File: config.mk
export PLATFORM = asap7
export DESIGN_NAME = chroma_upsample_csc_pipe
export DESIGN_NICKNAME = d
export VERILOG_FILES = /design/src/rtl/chroma_upsample_csc_pipe.sv
export SDC_FILE = /design/constraint.sdc
export NUM_CORES = 2
export LEC_CHECK = 0
export BUFFER_PORTS_ARGS = -buffer_cell BUFx2_ASAP7_75t_R
export CAP_MARGIN = 20
export CORE_MARGIN = 1.5
export CORE_UTILIZATION = 45
export CORNER = BC
export CTS_CLUSTER_SIZE = 8
export DETAILED_ROUTE_END_ITERATION = 16
export PLACE_DENSITY = 0.72
export SYNTH_ARGS = -nofsm -noshare
export SYNTH_HDL_FRONTEND = slang
export SYNTH_SLANG_ARGS = --single-unit
File: constraint.sdc
# times in ps, capacitances in fF
create_clock -name CLOCK_50_I -period 4020 [get_ports CLOCK_50_I]
set_clock_uncertainty 20 [all_clocks]
set_input_delay 603 -clock CLOCK_50_I [delete_from_list [all_inputs] [get_ports CLOCK_50_I]]
set_output_delay 603 -clock CLOCK_50_I [all_outputs]
set_load 1 [all_outputs]
File: src/rtl/chroma_upsample_csc_pipe.sv
// chroma_upsample_csc_pipe: streaming YUV 4:2:2 -> RGB pair pipeline.
// Odd-position chroma is rebuilt from a 6-sample window (6-tap FIR or
// even-sample replication), then both pixels of a pair go through the CSC.
//
// state | meaning
// IDLE  | first cycle out of reset, no traffic
// RUN   | accepting input pairs of the current line
// DRAIN | no input; three right-clamped shifts flush the line tail
module chroma_upsample_csc_pipe #(
  parameter int LINE_PAIRS = 160,
  parameter int LINES      = 240,
  parameter int CW         = 32
) (
  input  logic        CLOCK_50_I,
  input  logic        resetn,
  input  logic        interp_mode,
  input  logic        in_valid,
  output logic        in_ready,
  input  logic [15:0] in_y,
  input  logic [7:0]  in_u,
  input  logic [7:0]  in_v,
  output logic        out_valid,
  input  logic        out_ready,
  output logic [47:0] out_rgb,
  output logic        line_done,
  output logic        frame_done
);

  localparam int IW = $clog2(LINE_PAIRS);
  localparam int LW = (LINES > 1) ? $clog2(LINES) : 1;

  localparam logic signed [CW-1:0] K_Y   = CW'(76284);
  localparam logic signed [CW-1:0] K_RV  = CW'(104595);
  localparam logic signed [CW-1:0] K_GU  = CW'(25624);
  localparam logic signed [CW-1:0] K_GV  = CW'(53281);
  localparam logic signed [CW-1:0] K_BU  = CW'(132251);
  localparam logic signed [CW-1:0] K_F0  = CW'(21);
  localparam logic signed [CW-1:0] K_F1  = CW'(52);
  localparam logic signed [CW-1:0] K_F2  = CW'(159);
  localparam logic signed [CW-1:0] K_RND = CW'(128);
  localparam logic signed [CW-1:0] K_16  = CW'(16);

  typedef enum logic [1:0] {S_IDLE, S_RUN, S_DRAIN} state_t;

  state_t          state_q;
  logic [IW-1:0]   in_idx_q;
  logic [IW-1:0]   out_idx_q;
  logic [LW-1:0]   out_line_q;
  logic [1:0]      drain_cnt_q;
  logic [7:0]      wu_q [6];
  logic [7:0]      wv_q [6];
  logic [15:0]     yd_q [4];
  logic            win_valid_q;
  logic            mode_q;
  logic            out_valid_q;
  logic [47:0]     out_rgb_q;

  logic            load_out;
  logic            accept;
  logic            drain_shift;
  logic            out_hs;
  logic [7:0]      odd_u;
  logic [7:0]      odd_v;
  logic [47:0]     rgb_d;

  function automatic logic signed [CW-1:0] sx(input logic [7:0] b);
    return $signed({{(CW-8){1'b0}}, b});
  endfunction

  function automatic logic [7:0] clip8(input logic signed [CW-1:0] a);
    if (a < 0) return 8'd0;
    else if (a > 255) return 8'd255;
    else return a[7:0];
  endfunction

  function automatic logic [7:0] fir(input logic [7:0] a0, input logic [7:0] a1,
                                     input logic [7:0] a2, input logic [7:0] a3,
                                     input logic [7:0] a4, input logic [7:0] a5);
    logic signed [CW-1:0] acc;
    acc = K_F0 * (sx(a0) + sx(a5)) - K_F1 * (sx(a1) + sx(a4))
        + K_F2 * (sx(a2) + sx(a3)) + K_RND;
    return clip8(acc >>> 8);
  endfunction

  function automatic logic [23:0] csc(input logic [7:0] y8, input logic [7:0] u8,
                                      input logic [7:0] v8);
    logic signed [CW-1:0] y, u, v, r, g, b;
    y = sx(y8) - K_16;
    u = sx(u8) - K_RND;
    v = sx(v8) - K_RND;
    r = K_Y * y + K_RV * v;
    g = K_Y * y - K_GU * u - K_GV * v;
    b = K_Y * y + K_BU * u;
    return {clip8(r >>> 16), clip8(g >>> 16), clip8(b >>> 16)};
  endfunction

  // Handshake and window-advance qualifiers.
  always_comb begin
    load_out    = win_valid_q & (~out_valid_q | out_ready);
    in_ready    = (state_q == S_RUN) & (~win_valid_q | load_out);
    accept      = in_valid & in_ready;
    drain_shift = (state_q == S_DRAIN) & (~win_valid_q | load_out);
    out_hs      = out_valid_q & out_ready;
    line_done   = out_hs & (out_idx_q == IW'(LINE_PAIRS - 1));
    frame_done  = line_done & (out_line_q == LW'(LINES - 1));
  end

  // Odd chroma reconstruction and colour conversion of the window centre.
  always_comb begin
    odd_u = mode_q ? wu_q[2] : fir(wu_q[0], wu_q[1], wu_q[2], wu_q[3], wu_q[4], wu_q[5]);
    odd_v = mode_q ? wv_q[2] : fir(wv_q[0], wv_q[1], wv_q[2], wv_q[3], wv_q[4], wv_q[5]);
    rgb_d = {csc(yd_q[0][15:8], wu_q[2], wv_q[2]), csc(yd_q[0][7:0], odd_u, odd_v)};
  end

  // Sequencer, window/delay line and output register.
  always_ff @(posedge CLOCK_50_I or negedge resetn) begin
    if (!resetn) begin
      state_q     <= S_IDLE;
      in_idx_q    <= '0;
      out_idx_q   <= '0;
      out_line_q  <= '0;
      drain_cnt_q <= '0;
      win_valid_q <= 1'b0;
      mode_q      <= 1'b0;
      out_valid_q <= 1'b0;
      out_rgb_q   <= '0;
      for (int i = 0; i < 6; i++) begin
        wu_q[i] <= '0;
        wv_q[i] <= '0;
      end
      for (int i = 0; i < 4; i++) yd_q[i] <= '0;
    end else begin
      if (load_out) begin
        out_rgb_q   <= rgb_d;
        out_valid_q <= 1'b1;
      end else if (out_ready) begin
        out_valid_q <= 1'b0;
      end

      if (out_hs) begin
        if (out_idx_q == IW'(LINE_PAIRS - 1)) begin
          out_idx_q  <= '0;
          out_line_q <= (out_line_q == LW'(LINES - 1)) ? '0 : out_line_q + LW'(1);
        end else begin
          out_idx_q <= out_idx_q + IW'(1);
        end
      end

      if ((accept && in_idx_q >= IW'(3)) || drain_shift) win_valid_q <= 1'b1;
      else if (load_out) win_valid_q <= 1'b0;

      case (state_q)
        S_IDLE: state_q <= S_RUN;
        S_RUN: begin
          if (accept) begin
            if (in_idx_q == '0) begin
              // Left edge: the whole window starts as copies of sample 0.
              for (int i = 0; i < 6; i++) begin
                wu_q[i] <= in_u;
                wv_q[i] <= in_v;
              end
              mode_q <= interp_mode;
            end else begin
              for (int i = 0; i < 5; i++) begin
                wu_q[i] <= wu_q[i+1];
                wv_q[i] <= wv_q[i+1];
              end
              wu_q[5] <= in_u;
              wv_q[5] <= in_v;
            end
            for (int i = 0; i < 3; i++) yd_q[i] <= yd_q[i+1];
            yd_q[3] <= in_y;
            if (in_idx_q == IW'(LINE_PAIRS - 1)) begin
              in_idx_q <= '0;
              state_q  <= S_DRAIN;
            end else begin
              in_idx_q <= in_idx_q + IW'(1);
            end
          end
        end
        S_DRAIN: begin
          if (drain_shift) begin
            // Right edge: replicate the last sample into the window.
            for (int i = 0; i < 5; i++) begin
              wu_q[i] <= wu_q[i+1];
              wv_q[i] <= wv_q[i+1];
            end
            for (int i = 0; i < 3; i++) yd_q[i] <= yd_q[i+1];
            yd_q[3] <= 16'h0;
            if (drain_cnt_q == 2'd2) begin
              drain_cnt_q <= '0;
              state_q     <= S_RUN;
            end else begin
              drain_cnt_q <= drain_cnt_q + 2'd1;
            end
          end
        end
        default: state_q <= S_IDLE;
      endcase
    end
  end

  assign out_valid = out_valid_q;
  assign out_rgb   = out_rgb_q;

endmodule
==> flow_summary.json <==
{
  "slew-limit-headroom": 0.0378,
  "insertion_delay_ps": 78,
  "holdCritPathClass": "reg -> reg",
  "grt_pass1_wl_um": 21100,
  "hpwl_um": 11000,
  "setup_violations": 0,
  "worst_ep_arrival_time_ps": 2083,
  "dr.pass1.iters": 6,
  "routed_wl_um": 13700,
  "nets": 5601,
  "hold_viol": 0,
  "num_rows": 138,
  "drive_gt1_frac": 0.395,
  "worstRegToRegCells": 55,
  "endpoint": "out_rgb[15]",
  "worst-path-max-fanout": 28,
  "wire_per_inst_um": 2.48,
  "fin_ws_ps": 1976,
  "crit_type": "reg -> reg",
  "cp_slowest_stage_delay_ps": 189,
  "tritoncts": "built",
  "synthToLayoutAreaGrowth_pct": 3.79,
  "avgViaCountPerCell": 7.95,
  "grt_max_degree": 118,
  "via_count": 43811,
  "cts_hold_buf": 0,
  "synth_top_cells_by_area": "XNOR2x2 (17%), DFFASRHQNx1 (14%), FAx1 (13%)",
  "fin_cells": 5513,
  "synth-seq-area-share": 0.144,
  "synth.largest_area_cell": "XNOR2x2",
  "syn_inst": 5007,
  "end_kind": "register",
  "ys_async_sr_fraction": 1.00,
  "ios": 89,
  "routabilityCongestion": 0.598,
  "antenna_cells": 0,
  "syn_area_um2": 630,
  "dp.cells": 5474,
  "avgSynthCellArea_um2": 0.126,
  "period_needed_ps": 2044,
  "grt_pass1_vias": 39126,
  "reg2reg_setup_slack_ps": 1976,
  "cp_slowest_cell": "FAx1",
  "clock-sinks": 239,
  "synth_seq_cells": 239,
  "ys.flop_type": "DFFASRHQNx1",
  "drv_slew": 0,
  "grt_setup_unrepaired": "false",
  "grt-ovfl-total": 0,
  "reg2reg_to": "out_rgb[15]",
  "ys_warn_count": 1,
  "start_util": 0.452,
  "tightestPinTransition_ps": 308,
  "root_buffer": "BUFx8",
  "cp-startpoint": "wu_q[25]",
  "start_kind": "register",
  "setup_tns_ps": 0,
  "drtIter0Drc": 1156,
  "required_ps": 4058,
  "pre_cts_ws_ps": 1990,
  "cts_setup_buffers": 0,
  "status": "finished, final reports clean",
  "clockBufferDepth": 3,
  "max_freq_ghz": 0.489,
  "core_um2": 1390,
  "ys_types": 59,
  "synth_top_area_share": 0.166,
  "period_share": 0.509,
  "r2r-start": "wu_q[25]",
  "drv_cap": 0,
  "cts.clk_slew.worst_paths_ps": 9,
  "cts_made_buffers": 35,
  "die_w_um": 40.4,
  "crit_top_cell": "FAx1",
  "htree_levels": 2,
  "postRouteAntennaNets": 0,
  "grt_usage": 0.0993,
  "die_y_um": 40.4,
  "port_buffers": 88,
  "dieArea_um2": 1630,
  "drc": 0,
  "cts_resized": 0
}
## flip-flops by register name, summed over array words and instances (netlist names), 2 cells and up
register	flops
in_idx_q	8
wu_q	48
out_line_q	8
state_q	2
out_idx_q	8
wv_q	48
drain_cnt_q	2
yd_q	64
out_rgb	48
## through the flow
stage,hold WS (ps),cell area (um^2),util
2_1_floorplan,16.9,640,-
3_3_place_gp,18.0,642,0.461
3_5_place_dp,18.4,642,0.461
4_1_cts,10.8,654,0.469
5_1_grt,14.2,654,0.469
6_report,12.6,654,0.469
## critical path: cells and delay by family, from the launching register on
kind	cells	cell delay, ps
AND/OR/NAND/NOR	12	283
adder cells (fa/ha/maj)	24	1087
flip-flops	1	106
buffers and inverters	6	192
XOR/XNOR	4	115
AO/OA/AOI/OAI	9	197
## kinds of logic after synthesis
| family | after synthesis | synth area share |
|---|---|---|
| xor+xnor | 867 | 0.221 |
| other cells | 1 | 0.0000694 |
| fa+ha+maj | 542 | 0.159 |
| buf+inv | 835 | 0.0694 |
| simple gates | 1309 | 0.188 |
| flops | 239 | 0.144 |
| compound gates | 1214 | 0.219 |
## synthesized netlist by cell type (8+ instances only)
cell and number:
OA21x2 287, BUFx2 218, AO21x1 327, NAND3x1 15
MAJx2 143, DFFASRHQNx1 239, AO31x2 11, OA211x2 74
FAx1 399, OA31x2 15, INVx1 603, AND2x2 282
AO32x1 35, NOR3x1 13, AOI221x1 8, AO22x1 21
NAND2x1 251, AOI211x1 19, XNOR2x1 11, AOI22x1 16
OR2x2 149, AND4x1 27, AO211x2 9, AO221x1 36
AOI21x1 142, XNOR2x2 653, XOR2x2 202, OAI21x1 146
OR4x1 33, AND3x1 170, OR3x1 152, OAI22x1 16
NOR2x1 200, OA22x2 24
## cell type report
cell class / instances / area [um^2]
Tap cell: 346 / 10.1
Timing Repair Buffer: 112 / 8.73
Clock inverter: 3 / 1.08
Inverter: 606 / 26.6
Fill cell: 6820 / 739
Sequential cell: 239 / 90.6
Multi-Input combinational cell: 3932 / 496
Clock buffer: 36 / 10.6
Tie cell: 239 / 10.5
## metal layers
metal | vias to the layer above | wire [um] | GRT usage
M1 | 15741 | - | -
M2 | 25433 | 4950 | 0.238
M3 | 2438 | 7080 | 0.211
M4 | 193 | 1350 | 0.0179
M5 | 4 | 269 | 0.0136
M6 | 2 | 0 | 0
M7 | - | 6 | 0.000374
## worst min path at each step
stage | startpoint | end | slack (ps) | cells past startpoint
CTS | yd_q[18] | yd_q[34] | 11 | 1
finish | yd_q[20] | yd_q[36] | 13 | 1
detailed placement | yd_q[27] | yd_q[43] | 18 | 1
global route | yd_q[16] | yd_q[32] | 14 | 1
floorplan | out_rgb[4] | out_rgb[4] | 17 | 1
global placement | yd_q[24] | yd_q[40] | 18 | 1
## placed cells by master (no fill, tap or decap), types with 8 or more instances in the layout
cell,n
AO21x1,326
XNOR2x2,653
NOR3x1,13
AO32x1,35
TIEHIx1,239
OR4x1,33
AND4x1,27
INVx1,603
NOR2x1,200
MAJx2,143
OAI21x1,146
XNOR2x1,11
OA211x2,74
DFFASRHQNx1,239
AOI221x1,8
FAx1,399
AOI211x1,19
BUFx16f,30
OR3x1,152
AND3x1,170
AO31x2,11
NAND2x1,250
AO221x1,36
XOR2x2,202
AND2x2,282
AO211x2,9
OA31x2,15
OA22x2,24
OR2x2,149
BUFx3,21
OAI22x1,16
AOI21x1,142
BUFx2,88
AOI22x1,16
AO22x1,21
NAND3x1,15
OA21x2,287
Power is left out: the tool's default activity adds up to more than one toggle a clock period on the data nets, which glitch-free logic cannot reach.
